[src/rtl/instr_ptr_stack.sv]
// Instruction pointer with a zero-latency load path and a hardware call/return stack.
// Optional feature macro: IPTR_STACK_TRAP_EN (overflow/underflow redirect ptr_out to TRAP_ADDR).
module instr_ptr_stack #(
    parameter int               WIDTH       = 8,
    parameter int               STACK_DEPTH = 4,
    parameter logic [WIDTH-1:0] RESET_ADDR  = '0,
    parameter logic [WIDTH-1:0] TRAP_ADDR   = '1
) (
    input  logic                               clk,
    input  logic                               reset,
    input  logic                               enable,
    input  logic                               jump_en,
    input  logic                               call_en,
    input  logic                               ret_en,
    input  logic [WIDTH-1:0]                   jump_addr,
    input  logic                               err_clr,
    output logic [WIDTH-1:0]                   ptr_out,
    output logic [$clog2(STACK_DEPTH+1)-1:0]   stack_level,
    output logic                               stack_full,
    output logic                               stack_empty,
    output logic                               err_ovf,
    output logic                               err_unf
);

    localparam int             LW      = $clog2(STACK_DEPTH + 1);
    localparam logic [LW-1:0]  DEPTH_L = LW'(STACK_DEPTH);

`ifdef IPTR_STACK_TRAP_EN
    localparam bit TRAP_ON = 1'b1;
`else
    localparam bit TRAP_ON = 1'b0;
`endif

    logic [WIDTH-1:0] prev_val;
    logic [WIDTH-1:0] prev_inc;
    logic [WIDTH-1:0] top_val;
    logic [WIDTH-1:0] mem [STACK_DEPTH];
    logic [LW-1:0]    level;
    logic [LW-1:0]    level_m1;
    logic             full_i;
    logic             empty_i;
    logic             push;
    logic             pop;
    logic             set_ovf;
    logic             set_unf;

    assign full_i   = (level == DEPTH_L);
    assign empty_i  = (level == '0);
    assign level_m1 = level - LW'(1);

    // Compare-based selection keeps the array exactly STACK_DEPTH entries for any depth.
    always_comb begin
        top_val = '0;
        for (int i = 0; i < STACK_DEPTH; i++) begin
            if (LW'(i) == level_m1) top_val = mem[i];
        end
    end

    always_comb begin
        ptr_out = prev_val;
        push    = 1'b0;
        pop     = 1'b0;
        set_ovf = 1'b0;
        set_unf = 1'b0;
        if (reset) begin
            ptr_out = RESET_ADDR;
        end else if (ret_en) begin
            if (!empty_i) begin
                ptr_out = top_val;
                pop     = 1'b1;
            end else begin
                ptr_out = TRAP_ON ? TRAP_ADDR : prev_val;
                set_unf = 1'b1;
            end
        end else if (call_en) begin
            if (!full_i) begin
                ptr_out = jump_addr;
                push    = 1'b1;
            end else begin
                ptr_out = TRAP_ON ? TRAP_ADDR : jump_addr;
                set_ovf = 1'b1;
            end
        end else if (jump_en) begin
            ptr_out = jump_addr;
        end else if (enable) begin
            ptr_out = prev_inc;
        end
    end

    always_ff @(posedge clk) begin
        if (reset) begin
            prev_val <= RESET_ADDR;
            prev_inc <= RESET_ADDR + WIDTH'(1);
            level    <= '0;
            err_ovf  <= 1'b0;
            err_unf  <= 1'b0;
        end else begin
            prev_val <= ptr_out;
            prev_inc <= ptr_out + WIDTH'(1);
            if (push) begin
                level <= level + LW'(1);
            end else if (pop) begin
                level <= level - LW'(1);
            end
            // A new error in the same cycle as err_clr wins.
            if (set_ovf)      err_ovf <= 1'b1;
            else if (err_clr) err_ovf <= 1'b0;
            if (set_unf)      err_unf <= 1'b1;
            else if (err_clr) err_unf <= 1'b0;
        end
    end

    // Return address is always the sequential successor of the previous pointer.
    always_ff @(posedge clk) begin
        for (int i = 0; i < STACK_DEPTH; i++) begin
            if (push && (LW'(i) == level)) mem[i] <= prev_inc;
        end
    end

    assign stack_level = level;
    assign stack_full  = !reset && full_i;
    assign stack_empty = reset || empty_i;

endmodule
[config.mk]
export PLATFORM = asap7
export DESIGN_NAME = instr_ptr_stack
export DESIGN_NICKNAME = d
export VERILOG_FILES = /design/src/rtl/instr_ptr_stack.sv
export SDC_FILE = /design/constraint.sdc
export NUM_CORES = 1
export LEC_CHECK = 0
export BUFFER_PORTS_ARGS = -buffer_cell BUFx2_ASAP7_75t_R
export CAP_MARGIN = 10
export CORE_MARGIN = 1
export CORE_UTILIZATION = 35
export CORNER = BC
export CTS_CLUSTER_DIAMETER = 5
export DETAILED_ROUTE_END_ITERATION = 12
export REMOVE_ABC_BUFFERS = 1
export SLEW_MARGIN = 25
export SYNTH_ARGS = -nofsm -noshare
export SYNTH_HDL_FRONTEND = slang
export SYNTH_SLANG_ARGS = --single-unit
[constraint.sdc]
# times in ps, capacitances in fF
create_clock -name clk -period 600 [get_ports clk]
set_input_delay 120 -clock clk [delete_from_list [all_inputs] [get_ports clk]]
set_output_delay 120 -clock clk [all_outputs]
set_load 10 [all_outputs]
==> impl_metrics.csv, run 1 <==
group,metric,value,unit
worst_setup_path,r2r-end,"prev_inc[6]$_SDFF_PP0_",
synth,yosys-top-cells-count,"53 x DFFHQNx1, 29 x AO21x1, 28 x AND2x2, 28 x INVx1, 25 x AOI21x1",
sta,drv_slew,0,
synth,synth_cell_types,32,
worst_setup_path,critPathMostFrequentCell,"INVx1",
layout,syn2layout_area_growth,7.677,%
worst_setup_path,crit_fanout,22,
drt,dr.pass1.iters,3,
sta,setup_viol,0,
drt,drt-m2-wl,330,um
layout,layout-drive-gt1-share,0.3183,
sta,post-route-period-util,0.7624,
power_and_ir_drop,combinationalPowerShare,0.287,
placed_design,hpwl,617.5,um
placed_design,routabilityCongestion,0.5394,
floorplanning,die_w,12.75,um
floorplanning,placementRows,39,
worst_setup_path,r2r_cells,7,
placed_design,dp_worst_setup_slack,187.8,ps
status,status,"completed",
worst_setup_path,cp_cell_sequence,"INVx1 > OA211x2 > OA21x2 > OAI21x1 > AO21x1 > INVx1 > BUFx2",
power_and_ir_drop,peakVddDrop,2408,uV
floorplanning,initial_core_util,0.3594,
sta,tns,0,ps
worst_setup_path,critical_path_class,"reg -> out",
global_route,grt_pass1_wl,1.311,mm
sta,fmax,2186,MHz
clock_tree,postCtsSetupRepairBufs,0,
worst_setup_path,r2r-start,"stack_level[0]$_SDFFE_PP0P_",
layout,final_area,43.57,um2
clock_tree,cts_num_sinks,53,
clock_tree,worstSkewPairLatency,44,ps
synth,async_reset_ff_frac,0,
power_and_ir_drop,leakagePower,26.41,nW
global_route,track_usage,0.06274,
power_and_ir_drop,switching_power,0.0001154,W
sta,rsz0062_at_grt,"no",
sta,slew_headroom,0.5855,
power_and_ir_drop,internal_power,0.0002568,W
drt,dr_wl_m3,408,um
placed_design,portBuffers,29,
worst_setup_path,cp_data_required_time,480,ps
flow_run,cap_violations,0,
synth,ys_top_cells_by_area,"DFFHQNx1 38%, AOI21x1 7.2%, AO21x1 6.3%, AND2x2 6.1%, NAND2x1 5.2%",
clock_tree,cts_tree,"done",
floorplanning,die_h,12.75,um
drt,drt_drc_violations_left,0,
worst_setup_path,arrival,337,ps
clock_tree,cts_root_buf,"BUFx4",
hold_path,hp-class,"reg -> reg",
synth,synth_seq_cells,53,
worst_setup_path,cp_slowest_cell,"DFFHQNx1",
clock_tree,ctsHoldBuffers,0,
layout,n_antenna_cell,0,
sta,hold_viol,0,
floorplanning,dieArea,162.6,um2
synth,ys.flop_type,"DFFHQNx1",
synth,syn_avg_cell_area,0.1268,um2
worst_setup_path,reg2reg_slack,274,ps
synth,yosysMostFrequentCell,"DFFHQNx1",
synth,ys_seq_area_frac,0.3820,
synth,yosysWarnings,1,
worst_setup_path,slowest_delay,92,ps
floorplanning,io_pins,30,
sta,period_needed,457.5,ps
drt,route.m4.wl,69,um
power_and_ir_drop,seqPwrFrac,0.531,
worst_setup_path,critPathLaunchType,"flop",
synth,synth.largest_area_cell,"DFFHQNx1",
placed_design,place_area,42.84,um2
synth,synth_area,40.46,um2
drt,drt_iter0_drc,61,
clock_tree,clkSlewWorstSetupHoldPaths,21,ps
hold_path,min_from,"mem[0][5]$_DFFE_PP_",
global_route,grt_pass1_vias,2633,
synth,synth_top_area_frac,0.3820,
layout,post-route-util,0.3869,
global_route,grt_max_degree,27,
floorplanning,core_region_area,112.6,um2
power_and_ir_drop,power_frac_clock,0.182,
power_and_ir_drop,powerDensity,8542,nW/um2
worst_setup_path,endpoint_kind,"output pin",
synth,netlist_instances,319,
layout,finalNetCount,347,
clock_tree,post_cts_resized,0,
power_and_ir_drop,sw_frac_of_total,0.3100,
hold_path,worstHoldEndpoint,"mem[0][5]$_DFFE_PP_",
clock_tree,cts_max_level,2,
global_route,overflow,0,
clock_tree,cts_buffers,5,
drt,wl_per_cell,2.010,um
clock_tree,cts_buffer_depth,2,
sta,worst_pin_slew,132.6,ps
sta,worst_clock_skew,2.715,ps
drt,ant_nets,0,
layout,fillerInstances,537,
hold_path,min_path_cells,1,
drt,avgViaCountPerCell,6.830,
sta,layout_setup_ws,142.5,ps
drt,vias,2807,
drt,wl,826,um
drt,highest_layer,"M5",
layer usage:
metal / vias up / GRT usage
M1: 1108 / -
M2: 1540 / 0.1481
M7: - / 0
M5: 0 / 0.01530
M3: 140 / 0.1265
M4: 19 / 0.01579
M6: 0 / 0
critical path, delay by kind of cell, from the launching register on:
family                 cells  cell delay, ps
AO/OA/AOI/OAI              4             101
buffers and inverters      3              93
flip-flops                 1              92
layout make-up:
| class | count | area (um2) | area share |
|---|---|---|---|
| Clock buffer | 8 | 0.7290 | 0.01673 |
| Inverter | 29 | 1.298 | 0.02979 |
| Multi-Input combinational cell | 213 | 21.61 | 0.4960 |
| Sequential cell | 53 | 15.45 | 0.3548 |
| Timing Repair Buffer | 30 | 2.202 | 0.05054 |
| Tap cell | 78 | 2.274 | 0.05221 |
how the worst max path moves through the flow:
stage	depth (start not counted)	to	start	slack (ps)
after floorplan	6	ptr_out[5]	stack_level[1]$_SDFFE_PP0P_	186
after global placement	8	ptr_out[6]	call_en	189
after detailed placement	8	ptr_out[6]	call_en	188
after CTS	7	ptr_out[6]	stack_level[0]$_SDFFE_PP0P_	147
after global routing	7	ptr_out[6]	stack_level[0]$_SDFFE_PP0P_	133
final	7	ptr_out[6]	stack_level[0]$_SDFFE_PP0P_	143
kinds of logic (layout without fill, tap and decap cells):
| group | count (synthesis) | in the layout | share of synthesized area |
|---|---|---|---|
| flip-flops | 53 | 53 | 0.3820 |
| AO/OA/AOI/OAI | 95 | 95 | 0.2577 |
| XOR/XNOR | 8 | 8 | 0.03207 |
| AND/OR/NAND/NOR | 110 | 110 | 0.2443 |
| buffers and inverters | 53 | 67 | 0.08396 |
through the flow:
stage	power (W)	hold WS (ps)	cells
after floorplan	0.0002918	34.39	295
after global placement	0.0003099	35.58	403
after detailed placement	0.0003103	35.82	403
after CTS	0.0003741	36.05	411
after global routing	0.0003829	37.10	411
final	0.0003721	35.72	411
registers in the layout, summed over array words and instances (netlist names):
name,cells
stack_level,3
prev_val,8
prev_inc,8
err_ovf,1
mem,32
err_unf,1
power by group through the flow:
stage / sequential, W / combinational, W / clock [W]
4_1_cts: 0.000198 / 0.000107 / 0.0000690
6_report: 0.000198 / 0.000107 / 0.0000678
5_1_grt: 0.000200 / 0.000112 / 0.0000717
3_3_place_gp: 0.000204 / 0.000106 / 0
2_1_floorplan: 0.000201 / 0.0000912 / 0
3_5_place_dp: 0.000203 / 0.000107 / 0
cells in the final DEF (no fill, tap or decap):
| master | netlist | final |
|---|---|---|
| NOR2x2 | 1 | 1 |
| INVx3 | 1 | 1 |
| AO32x1 | 2 | 2 |
| AO221x1 | 3 | 3 |
| OAI22x1 | 2 | 2 |
| AO21x1 | 29 | 29 |
| OA31x2 | 1 | 1 |
| AND3x1 | 21 | 21 |
| BUFx4 | 0 | 5 |
| XNOR2x2 | 6 | 6 |
| NAND2x1 | 24 | 24 |
| OR4x1 | 8 | 8 |
| XOR2x2 | 1 | 1 |
| OAI21x1 | 3 | 3 |
| AND2x2 | 28 | 28 |
| NOR2x1 | 14 | 14 |
| AO22x1 | 1 | 1 |
| OA33x2 | 1 | 1 |
| INVx1 | 28 | 28 |
| DFFHQNx1 | 53 | 53 |
| OR2x2 | 1 | 1 |
| AND4x1 | 2 | 2 |
| AOI21x1 | 25 | 25 |
| BUFx3 | 3 | 1 |
| AO31x2 | 1 | 1 |
| OR5x1 | 2 | 2 |
| OA211x2 | 12 | 12 |
| BUFx2 | 16 | 32 |
| OA21x2 | 15 | 15 |
| XNOR2x1 | 1 | 1 |
| OR3x1 | 9 | 9 |
Power figures use the tool's default switching activity.
==> run 2, diff against run 1 <==
clock period = 425 ps   (was 600 ps; I/O delays follow)
==> run 2 against run 1 <==
Against the previous run:
- critical path depth stayed put
- non-clock buffer count is 2 higher
- combinational power is 43% higher
- global-route usage hardly changed
- largest power group unchanged
==> impl_metrics.csv, run 2 (synthesis results as in run 1) <==
group,metric,value,unit
placed_design,portBuffers,29,
power_and_ir_drop,powerDensity,13160,nW/um2
power_and_ir_drop,power_frac_clock,0.262,
drt,dr_wl_m3,413,um
global_route,grt_pass1_wl,1.323,mm
worst_setup_path,cp_data_required_time,340,ps
sta,hold_viol,0,
worst_setup_path,cp_slowest_cell,"DFFHQNx1",
layout,n_antenna_cell,0,
layout,final_common_cell,"DFFHQNx1",
sta,setup_viol,0,
drt,dr.pass1.iters,3,
worst_setup_path,critPathMostFrequentCell,"INVx1",
power_and_ir_drop,peakVddDrop,3489,uV
floorplanning,die_h,12.75,um
clock_tree,postCtsSetupRepairBufs,0,
global_route,overflow,0,
layout,largest_reg_flops,32,
sta,worst_clock_skew,3.608,ps
placed_design,routabilityCongestion,0.5543,
placed_design,hpwl,651.8,um
power_and_ir_drop,seqPwrFrac,0.476,
layout,largest_register,"mem",
clock_tree,post_cts_resized,0,
floorplanning,dieArea,162.6,um2
floorplanning,initial_core_util,0.3594,
drt,drt-m2-wl,353,um
status,status,"completed",
clock_tree,cts_max_level,2,
worst_setup_path,arrival,303,ps
clock_tree,cts_root_buf,"BUFx4",
drt,vias,2768,
sta,slew_headroom,0.6722,
global_route,track_usage,0.06313,
global_route,grt_pass1_vias,2596,
drt,drt_iter0_drc,75,
placed_design,dp_cells,405,
layout,finalNetCount,349,
layout,syn2layout_area_growth,9.947,%
worst_setup_path,crit_fanout,14,
layout,finalNonFillerCells,413,
sta,worst_pin_slew,104.9,ps
sta,tns,0,ps
drt,wl,830,um
hold_path,hp-class,"reg -> reg",
layout,layout-drive-gt1-share,0.3224,
sta,post-route-period-util,0.9135,
clock_tree,cts_buffer_depth,2,
drt,avgViaCountPerCell,6.702,
floorplanning,placementRows,39,
clock_tree,worstSkewPairLatency,45,ps
drt,route.m4.wl,43,um
drt,wl_per_cell,2.010,um
clock_tree,ctsHoldBuffers,0,
clock_tree,cts_buffers,5,
global_route,grt_max_degree,21,
clock_tree,cts_tree,"done",
drt,drt_drc_violations_left,0,
floorplanning,core_region_area,112.6,um2
worst_setup_path,slowest_delay,74,ps
floorplanning,die_w,12.75,um
power_and_ir_drop,internal_power,0.0004166,W
drt,ant_nets,0,
layout,post-route-util,0.3951,
clock_tree,cts_num_sinks,53,
layout,reg_top3,"mem x32, prev_inc x8, prev_val x8",
sta,fmax,2576,MHz
layout,final_cell_mix,"53 x DFFHQNx1, 29 x AO21x1, 29 x BUFx2, 28 x INVx1, 28 x AND2x2",
worst_setup_path,endpoint_kind,"output pin",
flow_run,cap_violations,0,
worst_setup_path,critPathLaunchType,"flop",
power_and_ir_drop,p_total,0.0005853,W
power_and_ir_drop,sw_frac_of_total,0.2880,
worst_setup_path,critical_path_class,"reg -> out",
power_and_ir_drop,combinationalPowerShare,0.262,
power_and_ir_drop,leakagePower,27.62,nW
sta,drv_slew,0,
power_and_ir_drop,switching_power,0.0001686,W
sta,rsz0062_at_grt,"no",
worst_setup_path,cp_cell_sequence,"INVx1 > AO21x1 > OR3x1 > OA21x2 > AO221x1 > INVx1 > BUFx2",
floorplanning,io_pins,30,
sta,period_needed,388.3,ps
clock_tree,clkSlewWorstSetupHoldPaths,22,ps
run 2: cell types whose count changed in the layout (fill, tap and decap cells not counted):
| cell | previous run | this run |
|---|---|---|
| BUFx2 | 32 | 29 |
| BUFx24 | 0 | 1 |
| BUFx6f | 0 | 1 |
| BUFx3 | 1 | 2 |
| BUFx12 | 0 | 2 |
run 2: path summary, 6_finish.rpt:
path                                  to  depth (start not counted)  slack [ps]                         from
hold reg to reg      mem[3][2]$_DFFE_PP_                          1          36          mem[3][2]$_DFFE_PP_
hold / removal       mem[3][2]$_DFFE_PP_                          1          36          mem[3][2]$_DFFE_PP_
setup / recovery              ptr_out[5]                          7          37  stack_level[1]$_SDFFE_PP0P_
setup reg to reg  prev_inc[6]$_SDFF_PP0_                          7         124  stack_level[1]$_SDFFE_PP0P_
run 2: stage by stage:
step                setup slack [ps]  hold slack [ps]  cell area [um2]
global placement               78.40            35.71            43.07
floorplan                      46.40            34.39            38.36
global route                   27.76            37.94            44.48
CTS                            40.28            35.82            44.48
detailed placement             75.44            35.53            43.07
finish                         36.74            35.74            44.48
run 2: layout make-up:
| class | count | area [um2] |
|---|---|---|
| fill | 545 | 68.10 |
| multi-input combinational | 213 | 21.61 |
| sequential | 53 | 15.45 |
| timing repair buffer | 32 | 2.435 |
| tap | 78 | 2.274 |
| clock buffer | 8 | 1.414 |
| inverter | 29 | 1.298 |
run 2: routing by layer:
layer | part of all wire | vias to the layer above | track usage
M6 | 0 | 0 | 0
M3 | 0.50 | 94 | 0.1310
M7 | 0 | - | 0
M5 | 0.023 | 0 | 0.01580
M4 | 0.052 | 18 | 0.01652
M1 | - | 1112 | -
M2 | 0.43 | 1544 | 0.1434
run 2: power by group through the flow:
stage          Combinational, W  Sequential, W  Clock (W)
6_report               0.000153       0.000278   0.000154
5_1_grt                0.000160       0.000281   0.000160
4_1_cts                0.000153       0.000279   0.000155
3_5_place_dp           0.000153       0.000287          0
3_3_place_gp           0.000153       0.000287          0
2_1_floorplan          0.000129       0.000283          0
run 2: critical path: cells and delay by family, from the launching register on:
kind / cells / cell delay (ps)
compound gates: 3 / 68
flops: 1 / 74
buf+inv: 3 / 92
simple gates: 1 / 20
==> run 3, diff against run 2 <==
BUFFER_PORTS_ARGS = -buffer_cell BUFx4_ASAP7_75t_R   (was -buffer_cell BUFx2_ASAP7_75t_R)
==> run 3 against run 2 <==
Against the previous run:
- final cell count is 0.24% lower
- critical path depth is the same
- setup slack improved by 5.2 ps
- cell area grew 1.1%
==> impl_metrics.csv, run 3 (synthesis results as in run 1) <==
group,metric,value,unit
clock_tree,worstSkewPairLatency,45,ps
worst_setup_path,arrival,298,ps
power_and_ir_drop,peakVddDrop,5599,uV
drt,ant_nets,0,
layout,largest_register,"mem",
layout,post-route-util,0.3994,
clock_tree,ctsHoldBuffers,0,
power_and_ir_drop,powerDensity,12470,nW/um2
power_and_ir_drop,p_total,0.0005606,W
sta,setup_viol,0,
layout,final_cell_mix,"53 x DFFHQNx1, 34 x BUFx4, 29 x AO21x1, 28 x INVx1, 28 x AND2x2",
floorplanning,core_region_area,112.6,um2
placed_design,portBuffers,29,
clock_tree,clkSlewWorstSetupHoldPaths,23,ps
sta,worst_clock_skew,2.643,ps
sta,fmax,2611,MHz
sta,rsz0062_at_grt,"no",
floorplanning,dieArea,162.6,um2
clock_tree,cts_max_level,2,
global_route,track_usage,0.06309,
drt,wl,835,um
layout,syn2layout_area_growth,11.14,%
placed_design,routabilityCongestion,0.5331,
clock_tree,postCtsSetupRepairBufs,0,
layout,n_antenna_cell,0,
clock_tree,cts_num_sinks,53,
flow_run,cap_violations,0,
drt,avgViaCountPerCell,6.697,
drt,drt_iter0_drc,43,
global_route,grt_pass1_wl,1.293,mm
sta,tns,0,ps
drt,vias,2759,
drt,drt_drc_violations_left,0,
placed_design,place_area,43.92,um2
floorplanning,die_h,12.75,um
clock_tree,post_cts_resized,0,
worst_setup_path,critical_path_class,"reg -> out",
worst_setup_path,critPathLaunchType,"flop",
layout,finalNetCount,349,
global_route,grt_pass1_vias,2546,
worst_setup_path,crit_fanout,11,
floorplanning,initial_core_util,0.3594,
sta,hold_viol,0,
drt,dr.pass1.iters,2,
sta,hold_slack,36.57,ps
sta,drv_slew,0,
placed_design,hpwl,635.2,um
clock_tree,cts_root_buf,"BUFx4",
status,status,"completed",
floorplanning,io_pins,30,
global_route,overflow,0,
clock_tree,cts_buffers,5,
clock_tree,cts_buffer_depth,2,
layout,largest_reg_flops,32,
power_and_ir_drop,leakagePower,28.21,nW
worst_setup_path,endpoint_kind,"output pin",
layout,layout-drive-gt1-share,0.3204,
layout,seq_area,15.45,um2
layout,final_area,44.96,um2
sta,worst_pin_slew,109.2,ps
clock_tree,cts_tree,"done",
sta,slew_headroom,0.6589,
sta,period_needed,383.0,ps
layout,fillerInstances,535,
layout,multi_input_area,21.61,um2
worst_setup_path,cp_data_required_time,340,ps
floorplanning,placementRows,39,
layout,final_common_cell,"DFFHQNx1",
global_route,grt_max_degree,21,
layout,reg_top3,"mem x32, prev_inc x8, prev_val x8",
drt,wl_per_cell,2.027,um
hold_path,hp-class,"reg -> reg",
sta,post-route-period-util,0.9013,
floorplanning,die_w,12.75,um
[run 3: report_power, final]
| group | switching (W) | leakage [nW] | internal, W |
|---|---|---|---|
| clock | 0.0000633 | 0.919 | 0.0000617 |
| sequential | 0.0000285 | 7.78 | 0.000249 |
| combinational | 0.0000770 | 19.5 | 0.0000805 |
| total | 0.000169 | 28.2 | 0.000392 |
[run 3: final cells by class]
cell class                      count  share of cell area
Timing Repair Buffer               32             0.07296
Inverter                           29             0.02886
Multi-Input combinational cell    213              0.4805
Tap cell                           78             0.05058
Clock inverter                      1            0.002270
Clock buffer                        6             0.02108
Sequential cell                    53              0.3437
[run 3: critical path, cell delays in order (launching register included)]
cell      delay (ps)
DFFHQNx1          70
INVx1             47
AO21x1            25
OR3x1             22
OA21x2            14
AO221x1           30
INVx1             14
BUFx4             28
[run 3: path summary, 6_finish.rpt]
kind / end / slack [ps] / start / depth (start not counted)
worst min register to register: mem[3][4]$_DFFE_PP_ / 37 / mem[3][4]$_DFFE_PP_ / 1
worst max register to register: prev_inc[6]$_SDFF_PP0_ / 128 / stack_level[1]$_SDFFE_PP0P_ / 8
worst min-delay path: mem[3][4]$_DFFE_PP_ / 37 / mem[3][4]$_DFFE_PP_ / 1
worst max-delay path: ptr_out[5] / 42 / stack_level[1]$_SDFFE_PP0P_ / 7
[run 3: per-layer routing]
metal  vias to the layer above  wire length, um  GRT usage
M7                           -                0          0
M6                           0                0          0
M5                           0               16    0.01530
M4                          19               55    0.01846
M3                         119              405     0.1235
M2                        1509              357     0.1508
M1                        1112                -          -
[run 3: metrics by stage]
stage	instances	setup slack, ps
after floorplan	295	46.40
after global placement	405	82.13
after detailed placement	405	78.61
after CTS	412	42.53
after global routing	412	31.73
final	412	41.96
